## src/rtl/uart_console_pkg.sv

```systemverilog
// Shared definitions for the UART console.
//   UART_EMPTY_CH   : character returned to the core when nothing is buffered
//   UART_FIFO_DEPTH : default entries per FIFO (power of two, >= 2)
//   uart_ch_t       : one console character
//   sat_inc16       : saturating 16-bit increment used by the drop counter
package uart_console_pkg;

  localparam logic [7:0] UART_EMPTY_CH   = 8'hFF;
  localparam int         UART_FIFO_DEPTH = 8;

  typedef logic [7:0] uart_ch_t;

  function automatic logic [15:0] sat_inc16(input logic [15:0] v);
    return (v == 16'hFFFF) ? v : (v + 16'd1);
  endfunction

endpackage

```

## src/rtl/uart_console_fifo.sv

```systemverilog
// uart_fifo: first-word fall-through character FIFO.
// Ports:
//   clk, rst_n : clock, asynchronous active-low reset (pointers only)
//   i_push     : write i_data (accepted when not full, or when a pop happens too)
//   i_data     : character to write
//   i_pop      : remove head (ignored when empty)
//   o_full     : DEPTH entries held
//   o_empty    : no entries held
//   o_head     : oldest entry (valid only when !o_empty)
module uart_fifo
  import uart_console_pkg::*;
#(
  parameter int DEPTH = UART_FIFO_DEPTH
) (
  input  logic       clk,
  input  logic       rst_n,
  input  logic       i_push,
  input  logic [7:0] i_data,
  input  logic       i_pop,
  output logic       o_full,
  output logic       o_empty,
  output logic [7:0] o_head
);

  localparam int AW = $clog2(DEPTH);
  localparam logic [AW:0] PTR_ONE = {{AW{1'b0}}, 1'b1};

  // Storage carries no reset; only the pointers define what is valid.
  logic [7:0]  r_mem [DEPTH];
  // One extra MSB distinguishes full from empty when the address bits match.
  logic [AW:0] r_wr_ptr;
  logic [AW:0] r_rd_ptr;
  logic        w_push;
  logic        w_pop;

  assign o_empty = (r_wr_ptr == r_rd_ptr);
  assign o_full  = (r_wr_ptr[AW-1:0] == r_rd_ptr[AW-1:0]) &&
                   (r_wr_ptr[AW] != r_rd_ptr[AW]);
  assign w_pop   = i_pop && !o_empty;
  // A pop in the same cycle frees the slot a full FIFO needs.
  assign w_push  = i_push && (!o_full || w_pop);
  assign o_head  = r_mem[r_rd_ptr[AW-1:0]];

  // Write the pushed character into the slot at the write pointer.
  always_ff @(posedge clk) begin
    if (w_push) begin
      r_mem[r_wr_ptr[AW-1:0]] <= i_data;
    end
  end

  // Advance pointers; they wrap naturally modulo 2*DEPTH.
  always_ff @(posedge clk or negedge rst_n) begin
    if (!rst_n) begin
      r_wr_ptr <= '0;
      r_rd_ptr <= '0;
    end else begin
      if (w_push) begin
        r_wr_ptr <= r_wr_ptr + PTR_ONE;
      end
      if (w_pop) begin
        r_rd_ptr <= r_rd_ptr + PTR_ONE;
      end
    end
  end

endmodule

```

## src/rtl/uart_console.sv

```systemverilog
// uart_console: buffers characters between a core and a host link.
// Ports:
//   clk, rst_n                : clock, asynchronous active-low reset
//   uart_out_valid/uart_out_ch: core writes a character (into TX FIFO)
//   uart_in_valid/uart_in_ch  : core reads a character (from RX FIFO, 8'hFF if empty)
//   tx_valid/tx_data/tx_ready : host-side TX stream (first-word fall-through)
//   rx_valid/rx_data/rx_ready : host-side RX stream
//   tx_drop_cnt               : saturating count of core writes lost to a full TX FIFO
//   rx_empty                  : RX FIFO holds nothing
module uart_console
  import uart_console_pkg::*;
#(
  parameter int DEPTH = UART_FIFO_DEPTH
) (
  input  logic        clk,
  input  logic        rst_n,
  input  logic        uart_out_valid,
  input  logic [7:0]  uart_out_ch,
  input  logic        uart_in_valid,
  output logic [7:0]  uart_in_ch,
  output logic        tx_valid,
  output logic [7:0]  tx_data,
  input  logic        tx_ready,
  input  logic        rx_valid,
  input  logic [7:0]  rx_data,
  output logic        rx_ready,
  output logic [15:0] tx_drop_cnt,
  output logic        rx_empty
);

  logic     r_rst_sync;
  logic     w_rst_n;
  logic     w_tx_full;
  logic     w_tx_empty;
  logic     w_tx_push;
  logic     w_tx_pop;
  uart_ch_t w_tx_head;
  logic     w_rx_full;
  logic     w_rx_empty;
  logic     w_rx_push;
  logic     w_rx_pop;
  uart_ch_t w_rx_head;
  logic [15:0] r_drop_cnt;

  // Reset asserts immediately; release is taken on the next clock edge.
  always_ff @(posedge clk or negedge rst_n) begin
    if (!rst_n) begin
      r_rst_sync <= 1'b0;
    end else begin
      r_rst_sync <= 1'b1;
    end
  end

  assign w_rst_n = r_rst_sync;

  assign w_tx_pop  = !w_tx_empty && tx_ready;
  assign w_tx_push = uart_out_valid;
  assign w_rx_push = rx_valid && rx_ready;
  assign w_rx_pop  = uart_in_valid && !w_rx_empty;

  uart_fifo #(.DEPTH(DEPTH)) u_tx_fifo (
    .clk     (clk),
    .rst_n   (w_rst_n),
    .i_push  (w_tx_push),
    .i_data  (uart_out_ch),
    .i_pop   (w_tx_pop),
    .o_full  (w_tx_full),
    .o_empty (w_tx_empty),
    .o_head  (w_tx_head)
  );

  uart_fifo #(.DEPTH(DEPTH)) u_rx_fifo (
    .clk     (clk),
    .rst_n   (w_rst_n),
    .i_push  (w_rx_push),
    .i_data  (rx_data),
    .i_pop   (w_rx_pop),
    .o_full  (w_rx_full),
    .o_empty (w_rx_empty),
    .o_head  (w_rx_head)
  );

  // Count core writes refused because TX is full and nothing drains this cycle.
  always_ff @(posedge clk or negedge w_rst_n) begin
    if (!w_rst_n) begin
      r_drop_cnt <= 16'd0;
    end else if (uart_out_valid && w_tx_full && !w_tx_pop) begin
      r_drop_cnt <= sat_inc16(r_drop_cnt);
    end
  end

  assign tx_drop_cnt = r_drop_cnt;
  assign tx_valid    = !w_tx_empty;
  // Hide uninitialised storage when nothing is queued.
  assign tx_data     = w_tx_empty ? 8'h00 : w_tx_head;
  // The FIFO reads not-full while held in reset, so gate explicitly.
  assign rx_ready    = r_rst_sync && !w_rx_full;
  assign rx_empty    = w_rx_empty;
  assign uart_in_ch  = (r_rst_sync && !w_rx_empty) ? w_rx_head : UART_EMPTY_CH;

endmodule
```

## config.mk

```make
export PLATFORM = ihp-sg13g2
export DESIGN_NAME = uart_console
export DESIGN_NICKNAME = d
export VERILOG_FILES = /design/src/rtl/uart_console_pkg.sv /design/src/rtl/uart_console_fifo.sv /design/src/rtl/uart_console.sv
export SDC_FILE = /design/constraint.sdc
export NUM_CORES = 1
export LEC_CHECK = 0
export ABC_AREA = 1
export BUFFER_PORTS_ARGS = -buffer_cell sg13g2_buf_2
export CORE_UTILIZATION = 40
export CTS_CLUSTER_DIAMETER = 40
export DETAILED_ROUTE_END_ITERATION = 8
export GPL_TIMING_DRIVEN = 0
export PLACE_DENSITY = 0.66
export SYNTH_ARGS = -nofsm -noshare
export SYNTH_HDL_FRONTEND = slang
export SYNTH_SLANG_ARGS = --single-unit
```

## constraint.sdc

```tcl
create_clock -name clk -period 2.08 [get_ports clk]
set_input_delay 0.416 -clock clk [delete_from_list [all_inputs] [get_ports clk]]
set_output_delay 0.416 -clock clk [all_outputs]
set_load 0.005 [all_outputs]
```

==> impl_metrics.csv, run 1 <==
group,metric,value,unit
outcome,status,"complete, but fails checks",
outcome,failed_checks,"fanout limit",
setup_path,path_cells,"inv_1 -> buf_2 -> nor2_2 -> buf_1 -> a221oi_1 -> o21ai_1 -> a21o_1 -> buf_2",
routing,drt-total-wl,27340,um
setup_path,timing.rr.start,"u_tx_fifo.r_wr_ptr[2]$_DFFE_PN0P_",
routing,first_iter_violations,307,
run,cap_viol_max_count,0,
synth,syn_area,13850,sq um
pwr,clock_power_share,0.257,
sta,fin_worst_skew,0.007417,ns
grt,grt_antenna_before_repair,0,
layout,nFillCells,1923,
layout,stdcell_area,17270,sq um
floorplan,initial_core_util,0.4110,
layout,n_antenna_cell,0,
clock_tree,cts_tree,"done",
setup_path,worstSetupEndpointType,"output pin",
sta,max_slew_margin,0.8819,
layout,final_nets,1139,
synth,synth_cells,832,
floorplan,core_area,33700,sq um
grt,grt_max_degree,17,
grt,grt_pass1_vias,6456,
placed_design,portBuffers,56,
setup_path,slowest_delay,0.21,ns
setup_path,cp-endpoint,"uart_in_ch[2]",
floorplan,die_w,221.1,um
pwr,power_frac_comb,0.245,
setup_path,cp-startpoint,"u_rx_fifo.r_rd_ptr[1]$_DFFE_PN0P_",
grt,grt_pass1_wl,42310,um
grt,grt_use_total,0.07505,
grt,gr-total-overflow,0,
pwr,power.leakage,1129,nW
clock_tree,cts_max_level,5,
min_path,hp-class,"in2async",
sta,maxSlewViolCount,0,
floorplan,die_h,221.1,um
sta,max_slew.worst_pin.slew,0.2961,ns
sta,drv_fanout,1,
pwr,power_frac_seq,0.498,
layout,drive_above_1_share,0.1505,
pwr,switching_power,3.261,mW
setup_path,path_class,"reg2out",
routing,ant_nets,0,
pwr,sw_frac_of_total,0.2532,
setup_path,path_buf_inv,4,
setup_path,crit_slowest_cell,"a221oi_1",
setup_path,path_max_fanout,8,
clock_tree,cts_buffers,49,
floorplan,rows,48,
synth,yosys_register_bits,161,
setup_path,worstPathArrival,1.53,ns
synth,ys_warn_count,1,
sta,layout_min_cycle_time,1.944,ns
routing,routed_via_density,5.642,
synth,ys.flop_type,"dfrbpq_1",
clock_tree,clock_sinks,161,
clock_tree,hold_buffers,0,
setup_path,r2r_slack,0.22,ns
sta,setup_viol,0,
clock_tree,clockBufferDepth,3,
setup_path,cp.depth,8,
setup_path,r2r_end,"u_tx_fifo.r_mem[7][7]$_DFFE_PP_",
pwr,ir_worst_vdd,11850,uV
synth,yosysUniqueCellTypes,27,
setup_path,cp.required,1.66,ns
clock_tree,clk_latency,0.37,ns
pwr,p_int,9.615,mW
sta,fmax,514.5,MHz
sta,hold_violations,0,
clock_tree,cts_root_buffer,"buf_8",
synth,ys_seq_area_frac,0.5694,
floorplan,taps,0,
sta,timing.final.crit_share,0.9344,
sta,rsz0062_at_grt,"false",
floorplan,io_pins,57,
routing,wl_per_cell,24.50,um
sta,hold_ws,0.2025,ns
placed_design,dp_hpwl,20060,um
setup_path,startpoint_type,"register",
layout,syn_to_final_growth,24.69,%
layout,final_util,0.5124,
clock_tree,clkSlewWorstSetupHoldPaths,0.03,ns
setup_path,path_delay_family,"buffers and inverters",
placed_design,place_area,15590,sq um
pwr,p_per_area,745.6,nW/um^2
setup_path,worstRegToRegCells,13,
synth,synth_area_per_cell,16.65,sq um
floorplan,dieArea,48880,sq um
routing,first_pass_iters,4,
setup_path,cp_common_cell,"buf_2",
placed_design,gp_congestion,0.4809,
routing,drc,0,
routing,via_count,6296,
## routing by layer
layer / routed length (um) / GRT usage / vias to the layer above
Metal1: - / - / 3353
Metal2: 14390 / 0.1807 / 2835
Metal3: 12280 / 0.1231 / 108
Metal4: 661 / 0.002155 / 0
Metal5: 0 / 0 / -
## registers in the layout, indices dropped and copies added, names as in the netlist
register / count
u_rx_fifo.r_mem: 64
u_tx_fifo.r_mem: 64
tx_drop_cnt: 16
u_rx_fifo.r_rd_ptr: 4
u_rx_fifo.r_wr_ptr: 4
u_tx_fifo.r_rd_ptr: 4
u_tx_fifo.r_wr_ptr: 4
r_rst_sync: 1
## timing repair
item	in CTS	in global routing
pin swaps	6	3
setup buffers	6	5
setup endpoints to repair	31	58
gates resized for setup	18	20
## final cells by class
cell class / count / area, sq um / share of cell area
clock buffer: 49 / 1504 / 0.08709
clock inverter: 1 / 5.443 / 0.0003152
timing repair buffer: 108 / 941.7 / 0.05452
tie: 129 / 936.2 / 0.05421
sequential: 161 / 7894 / 0.4571
multi-input combinational: 574 / 5340 / 0.3092
inverter: 48 / 272.2 / 0.01576
buffer: 46 / 377.4 / 0.02185
## cell usage in the layout (no fill, tap or decap), types with 24 or more instances in the layout
cell and count:
xnor2_1 24, buf_8 34, nand2_2 28, tiehi 129, buf_1 75, buf_2 70
nand2_1 171, nand2b_1 30, a21oi_1 27, inv_1 47, dfrbpq_1 157, o21ai_1 139
nand3_1 53
## stage by stage
stage / setup TNS [ns] / instances / power [mW] / worst slack [ns]
6_report: 0 / 1116 / 12.88 / 0.1364
5_1_grt: 0 / 1116 / 13.52 / 0.0009788
4_1_cts: 0 / 1114 / 12.88 / 0.004262
3_5_place_dp: -0.6145 / 1058 / 9.474 / -0.07206
3_3_place_gp: -4.411 / 1016 / 9.288 / -0.2286
2_1_floorplan: 0 / 960 / 8.336 / 0.2553
## worst register-to-register path, delay by kind of cell (launching register included)
family / cells / stage delay [ns]
buffers and inverters: 6 / 0.92
DFF: 1 / 0.16
and+or+nand+nor: 5 / 0.45
AOI/OAI and AO/OA: 1 / 0.08
xor gates and xnor gates: 1 / 0.13
## kinds of logic after synthesis
logic type | Yosys count | synth area share
and+or+nand+nor | 337 | 0.1999
AOI/OAI and AO/OA | 198 | 0.1395
DFF | 161 | 0.5694
buffers and inverters | 96 | 0.04690
xor gates and xnor gates | 28 | 0.02934
muxes | 11 | 0.01441
other | 1 | 0.0005240
## worst min path at each step
stage | start | to | slack, ns | cells past startpoint
floorplan | u_rx_fifo.r_mem[0][0]$_DFFE_PP_ | u_rx_fifo.r_mem[0][0]$_DFFE_PP_ | 0.27 | 2
global route | rst_n | r_rst_sync$_DFF_PN0_ | 0.15 | 1
global placement | u_rx_fifo.r_mem[4][1]$_DFFE_PP_ | u_rx_fifo.r_mem[4][1]$_DFFE_PP_ | 0.28 | 2
CTS | rst_n | r_rst_sync$_DFF_PN0_ | 0.17 | 1
detailed placement | u_tx_fifo.r_mem[7][1]$_DFFE_PP_ | u_tx_fifo.r_mem[7][1]$_DFFE_PP_ | 0.28 | 2
finish | rst_n | r_rst_sync$_DFF_PN0_ | 0.20 | 1
## cells in the mapped netlist (5+ instances only)
cell type	instances	share of area
nand2_1	177	0.093
dfrbpq_1	161	0.57
o21ai_1	139	0.091
nand3_1	53	0.035
inv_1	48	0.019
buf_1	43	0.023
nand2b_1	30	0.020
a21oi_1	27	0.018
xnor2_1	24	0.025
nor2_1	23	0.012
nand2_2	22	0.017
nor2b_1	17	0.011
a221oi_1	15	0.016
a21o_1	13	0.012
mux2_1	11	0.014
nor3_1	5	0.0033
## power by group through the flow
stage / Sequential (mW) / Combinational [mW] / Clock [mW]
final: 6.41 / 3.15 / 3.31
after global routing: 6.50 / 3.52 / 3.49
after CTS: 6.39 / 3.15 / 3.35
after detailed placement: 6.41 / 3.06 / 0
after global placement: 6.40 / 2.89 / 0
after floorplan: 6.30 / 2.03 / 0
Note: power is estimated with default switching activity, not from simulation.
==> inputs of run 2 (changes only) <==
--- a/config.mk
+++ b/config.mk
@@ -5,13 +5,13 @@
 export SDC_FILE = /design/constraint.sdc
 export NUM_CORES = 1
 export LEC_CHECK = 0
-export ABC_AREA = 1
 export BUFFER_PORTS_ARGS = -buffer_cell sg13g2_buf_2
 export CORE_UTILIZATION = 40
 export CTS_CLUSTER_DIAMETER = 40
 export DETAILED_ROUTE_END_ITERATION = 8
 export GPL_TIMING_DRIVEN = 0
 export PLACE_DENSITY = 0.66
+export SKIP_LAST_GASP = 1
 export SYNTH_ARGS = -nofsm -noshare
 export SYNTH_HDL_FRONTEND = slang
 export SYNTH_SLANG_ARGS = --single-unit
==> run 2 against run 1 <==
First-iteration DRC count shrank 49%. Clock skew grew 0.0012 ns. Global-route usage shrank 0.64 points. Final area shrank 1.8%. Sequential power grew 3.3%. Critical path type unchanged. Largest power group unchanged. Core utilization shrank 0.91 points. Power grew 5.9%. Non-clock buffer count shrank 34. The flow still finishes with violations (fanout limit). Synthesized cell count shrank 32%. Sequential share of layout area grew 0.78 points. Die area is essentially flat. Highest routed layer is now Metal5.
==> impl_metrics.csv, run 2 <==
group,metric,value,unit
outcome,status,"complete, but fails checks",
outcome,failed_checks,"fanout limit",
synth,synth_comb_area_leader,"multiplexers",
setup_path,cp.depth,8,
layout,drive_above_1_share,0.1542,
synth,synth_area_per_cell,24.66,sq um
placed_design,placedCellCount,753,
sta,maxSlewViolCount,0,
floorplan,rows,48,
sta,hold_violations,0,
placed_design,place_area,15320,sq um
grt,top_usage_layer,"Metal2",
pwr,sw_frac_of_total,0.2181,
pwr,p_per_area,803.6,nW/um^2
grt,use_metal4,0.001077,
sta,max_slew.worst_pin.slew,0.3558,ns
clock_tree,hold_buffers,0,
synth,synth_compound_gate_area_share,0.01453,
floorplan,taps,0,
setup_path,path_class,"reg2out",
grt,grt_antenna_before_repair,0,
clock_tree,cts_buffers,49,
setup_path,cp_common_cell,"buf_4",
grt,grt_pass1_vias,5271,
synth,ys_seq_area_frac,0.5691,
sta,fmax,505.0,MHz
sta,setup_viol,0,
synth,synthTopCellsByCount,"dfrbpq_1, mux2_1, buf_1",
routing,drt-total-wl,24740,um
min_path,hp-class,"in2async",
clock_tree,cts_max_level,5,
sta,fin_worst_skew,0.008635,ns
clock_tree,cts_tree,"done",
grt,gr-total-overflow,0,
clock_tree,cts_root_buffer,"buf_8",
routing,first_pass_iters,4,
sta,tns,0,ns
setup_path,slowest_delay,0.23,ns
layout,stdcell_area,16960,sq um
layout,n_antenna_cell,0,
pwr,ir_worst_vdd,10310,uV
layout,layout_commonest_cell,"dfrbpq_1",
floorplan,die_w,221.1,um
synth,synth_xor_xnor_area_share,0.03561,
layout,final_util,0.5033,
synth,synth_cells,562,
routing,via_count,4778,
sta,hold_ws,0.2005,ns
synth,syn_area,13860,sq um
placed_design,dp_hpwl,17700,um
grt,grt_use_total,0.06862,
synth,synth.most_common_cell,"dfrbpq_1",
synth,synth_top_area_frac,0.5691,
floorplan,initial_core_util,0.4112,
sta,timing.final.crit_share,0.9520,
routing,drc,0,
pwr,power_frac_comb,0.273,
setup_path,startpoint_type,"register",
floorplan,dieArea,48900,sq um
pwr,power.leakage,1174,nW
sta,max_slew_margin,0.8581,
grt,grt_pass1_wl,37980,um
pwr,clock_power_share,0.241,
pwr,switching_power,2.973,mW
routing,routed_via_density,5.943,
placed_design,gp_congestion,0.4617,
synth,ys.flop_type,"dfrbpq_1",
setup_path,worstSetupEndpointType,"output pin",
placed_design,portBuffers,39,
routing,ant_nets,0,
layout,final_nets,827,
clock_tree,clockBufferDepth,3,
synth,synth_area_leaders,"dfrbpq_1, mux2_1, mux4_1",
run,cap_viol_max_count,0,
setup_path,r2r_slack,0.21,ns
setup_path,path_max_fanout,8,
routing,wl_per_cell,30.78,um
setup_path,worstRegToRegCells,10,
pwr,p_int,10.66,mW
layout,syn_to_final_growth,22.41,%
synth,yosysUniqueCellTypes,31,
floorplan,core_area,33700,sq um
floorplan,io_pins,57,
clock_tree,clkSlewWorstSetupHoldPaths,0.02,ns
synth,synth_top_cell_by_area,"dfrbpq_1",
setup_path,path_buf_inv,5,
sta,layout_min_cycle_time,1.980,ns
clock_tree,clk_latency,0.37,ns
clock_tree,clock_sinks,161,
pwr,power_frac_seq,0.486,
setup_path,worstPathArrival,1.56,ns
layout,layout_common_cells,"dfrbpq_1, mux2_1, tiehi",
synth,ys_warn_count,1,
setup_path,path_cells,"buf_4 -> buf_8 -> buf_4 -> buf_16 -> mux4_1 -> o21ai_1 -> nand2_1 -> buf_2",
synth,yosys_register_bits,161,
routing,first_iter_violations,157,
setup_path,cp.required,1.66,ns
synth,synthMuxAreaShare,0.2582,
synth,yosys.area_share.simple,0.08013,
grt,grt_max_degree,17,
setup_path,crit_slowest_cell,"mux4_1",
grt,metal2_usage,0.1653,
sta,drv_fanout,1,
grt,grt_use_metal3,0.1131,
setup_path,path_delay_family,"buffers and inverters",
floorplan,die_h,221.1,um
layout,layoutNonFillerInstCount,804,
run 2: cell count changes in the layout (fill, tap and decap cells not counted), moves of 28 or more:
| cell | before | now |
|---|---|---|
| nand2_2 | 28 | 0 |
| mux4_1 | 0 | 32 |
| mux2_1 | 11 | 130 |
| inv_1 | 47 | 8 |
| nand2_1 | 171 | 24 |
| nand3_1 | 53 | 16 |
| o21ai_1 | 139 | 10 |
run 2: power groups by stage:
stage / sequential [mW] / clock [mW] / combinational (mW)
2_1_floorplan: 6.47 / 0 / 2.73
3_3_place_gp: 6.58 / 0 / 3.47
3_5_place_dp: 6.66 / 0 / 3.63
4_1_cts: 6.63 / 3.34 / 3.70
5_1_grt: 6.72 / 3.48 / 4.03
6_report: 6.62 / 3.29 / 3.72
run 2: layout make-up:
cell class,count,area (sq um)
fill,1822,16740
sequential,161,7887
multi-input combinational,337,5383
clock buffer,49,1504
tie,129,936.2
timing repair buffer,64,653.2
buffer,56,557.0
inverter,7,38.10
clock inverter,1,5.443
run 2: what timing repair did:
action / 4_1_cts / 5_1_grt
pin swaps: 1 / 0
gates cloned: 0 / 0
resized for setup: 18 / 10
setup buffers: 1 / 0
setup endpoints to repair: 17 / 16
run 2: kinds of logic after synthesis:
kind of cell              Yosys count
muxes                             162
AOI/OAI and AO/OA                  22
buffers and inverters              63
other                               1
and+or+nand+nor                   119
DFF                               161
xor gates and xnor gates           34
run 2: worst paths after layout:
path / from / to
min reg2reg: u_tx_fifo.r_rd_ptr[3]$_DFFE_PN0P_ / u_tx_fifo.r_rd_ptr[3]$_DFFE_PN0P_
min in group clk: uart_in_valid / u_rx_fifo.r_rd_ptr[0]$_DFFE_PN0P_
min: rst_n / r_rst_sync$_DFF_PN0_
max reg2reg: u_rx_fifo.r_rd_ptr[2]$_DFFE_PN0P_ / u_rx_fifo.r_mem[7][6]$_DFFE_PP_
max: u_rx_fifo.r_rd_ptr[0]$_DFFE_PN0P_ / uart_in_ch[2]
max in group asynchronous: r_rst_sync$_DFF_PN0_ / u_rx_fifo.r_rd_ptr[0]$_DFFE_PN0P_
run 2: layer usage:
metal	part of all wire	vias up	wire [um]
Metal5	0.00024	-	6
Metal4	0.015	2	371
Metal3	0.46	70	11350
Metal2	0.53	2181	13020
Metal1	-	2525	-
run 2: stage by stage:
step / power (mW) / setup WS, ns
6_report: 13.63 / 0.09983
5_1_grt: 14.23 / -0.008451
4_1_cts: 13.67 / 0.006645
3_5_place_dp: 10.29 / -0.2619
3_3_place_gp: 10.06 / 0.1201
2_1_floorplan: 9.202 / 0.5995
==> inputs of run 3 (changes only) <==
==> constraint.sdc (replaced) <==
create_clock -name clk -period 2.1 [get_ports clk]
set_input_delay 0.42 -clock clk [delete_from_list [all_inputs] [get_ports clk]]
set_output_delay 0.42 -clock clk [all_outputs]
set_load 0.005 [all_outputs]
==> run 3 against run 2 <==
The run still ends with fanout limit unresolved. Flip-flop and latch count stayed put. Worst setup slack better by 0.00052 ns. Register-to-register slack got worse by 0.02 ns. Core utilization about the same. Sequential share of layout area about the same. Clock power barely moved. Sequential power fell by 0.9%. Critical path type unchanged.
==> impl_metrics.csv, run 3 (synthesized netlist as in run 2, its figures left out) <==
group,metric,value,unit
sta,max_slew_margin,0.8583,
setup_path,cp.required,1.68,ns
pwr,power.leakage,1175,nW
routing,first_pass_iters,4,
clock_tree,cts_buffers,49,
setup_path,path_cells,"buf_4 -> buf_8 -> buf_2 -> buf_16 -> mux4_1 -> o21ai_1 -> nand2_1 -> buf_2",
setup_path,crit_slowest_cell,"mux4_1",
floorplan,rows,48,
grt,gr-total-overflow,0,
sta,maxSlewViolCount,0,
placed_design,dp_slack,-0.2459,ns
sta,hold_violations,0,
sta,setup_slack,0.1004,ns
setup_path,path_class,"reg2out",
grt,grt_antenna_before_repair,0,
routing,via_count,4788,
clock_tree,cts_root_buffer,"buf_8",
sta,timing.final.crit_share,0.9522,
sta,tns,0,ns
layout,final_nets,828,
setup_path,slowest_delay,0.23,ns
sta,fmax,500.1,MHz
placed_design,place_area,15320,sq um
grt,grt_pass1_wl,37930,um
run,cap_viol_max_count,0,
grt,grt_pass1_vias,5267,
clock_tree,cts_tree,"done",
routing,drc,0,
setup_path,startpoint_type,"register",
clock_tree,hold_buffers,0,
placed_design,portBuffers,39,
clock_tree,cts_max_level,5,
floorplan,dieArea,48900,sq um
pwr,ir_worst_vdd,10240,uV
clock_tree,clock_sinks,161,
outcome,failed_checks,"fanout limit",
layout,drive_above_1_share,0.1540,
floorplan,taps,0,
setup_path,cp_common_cell,"buf_2",
layout,layout_commonest_cell,"dfrbpq_1",
routing,drt-total-wl,24730,um
min_path,hp-class,"in2async",
setup_path,path_max_fanout,8,
outcome,status,"complete, but fails checks",
sta,rsz0062_at_grt,"false",
layout,stdcell_area,16960,sq um
setup_path,worstPathArrival,1.58,ns
sta,fin_worst_skew,0.007946,ns
routing,ant_nets,0,
grt,grt_use_total,0.06854,
placed_design,dp_hpwl,17700,um
floorplan,die_h,221.1,um
sta,drv_fanout,1,
sta,layout_min_cycle_time,2.000,ns
floorplan,io_pins,57,
pwr,p_per_area,795.8,nW/um^2
clock_tree,clk_latency,0.37,ns
layout,n_antenna_cell,0,
layout,syn_to_final_growth,22.39,%
layout,nFillCells,1819,
placed_design,gp_congestion,0.4617,
floorplan,die_w,221.1,um
routing,first_iter_violations,167,
clock_tree,clockBufferDepth,3,
sta,max_slew.worst_pin.slew,0.3552,ns
layout,layout_common_cells,"dfrbpq_1, mux2_1, tiehi",
floorplan,core_area,33700,sq um
floorplan,initial_core_util,0.4112,
grt,grt_max_degree,17,
routing,routed_via_density,5.948,
routing,wl_per_cell,30.72,um
setup_path,worstSetupEndpointType,"output pin",
sta,setup_viol,0,
clock_tree,clkSlewWorstSetupHoldPaths,0.02,ns
[run 3: cell types whose count changed in the layout (fill, tap and decap cells not counted)]
cell | before | now
buf_4 | 13 | 11
buf_1 | 48 | 49
buf_2 | 51 | 53
[run 3: routing by layer]
metal,up-vias,wire length (um),track usage
Metal5,-,0,0
Metal4,0,320,0.001077
Metal3,71,11350,0.1130
Metal2,2187,13060,0.1651
Metal1,2530,-,-
[run 3: critical path: cells and delay by family, from the launching register on]
family / cells / cell delay (ns)
simple gates: 1 / 0.08
compound gates: 1 / 0.13
buf+inv: 5 / 0.56
mux: 1 / 0.23
flops: 1 / 0.19
[run 3: path summary, 6_finish.rpt]
check,from,to,slack (ns),depth (start not counted)
worst min register to register,u_tx_fifo.r_rd_ptr[3]$_DFFE_PN0P_,u_tx_fifo.r_rd_ptr[3]$_DFFE_PN0P_,0.29,1
worst max register to register,u_rx_fifo.r_rd_ptr[1]$_DFFE_PN0P_,u_rx_fifo.r_mem[7][6]$_DFFE_PP_,0.19,10
worst min-delay path,rst_n,r_rst_sync$_DFF_PN0_,0.21,1
worst max-delay path,u_rx_fifo.r_rd_ptr[0]$_DFFE_PN0P_,uart_in_ch[2],0.10,8
max in group asynchronous,r_rst_sync$_DFF_PN0_,u_rx_fifo.r_rd_ptr[0]$_DFFE_PN0P_,1.12,3
min in group clk,uart_in_valid,u_rx_fifo.r_rd_ptr[0]$_DFFE_PN0P_,0.26,3
[run 3: layout make-up]
cell class / instances / area, sq um / share of cell area
clock buffers: 49 / 1504 / 0.08868
repair buffers: 65 / 655.0 / 0.03862
tie cells: 129 / 936.2 / 0.05520
inverters: 7 / 38.10 / 0.002246
clock inverters: 1 / 5.443 / 0.0003209
plain buffers: 56 / 551.6 / 0.03252
multi-input cells: 337 / 5383 / 0.3174
flip-flops and latches: 161 / 7887 / 0.4650
[run 3: report_power, final]
part | switching (mW) | total (mW) | internal (mW)
Sequential | 0.503 | 6.56 | 6.06
Combinational | 1.44 | 3.68 | 2.24
Clock | 1.00 | 3.26 | 2.26
Total | 2.94 | 13.5 | 10.6
[run 3: repair_timing]
action / CTS / global route
pin swaps: 1 / 1
gates resized for setup: 16 / 10
setup buffers: 0 / 2
setup endpoints to repair: 17 / 16
[run 3: stage by stage]
stage / instances / hold WS (ns) / power, mW / utilization
after floorplan: 690 / 0.2638 / 9.114 / -
after global placement: 729 / 0.2752 / 9.960 / 0.4492
after detailed placement: 753 / 0.2919 / 10.19 / 0.4544
after CTS: 803 / 0.1854 / 13.53 / 0.5008
after global routing: 805 / 0.1628 / 14.08 / 0.5032
final: 805 / 0.2057 / 13.50 / 0.5032
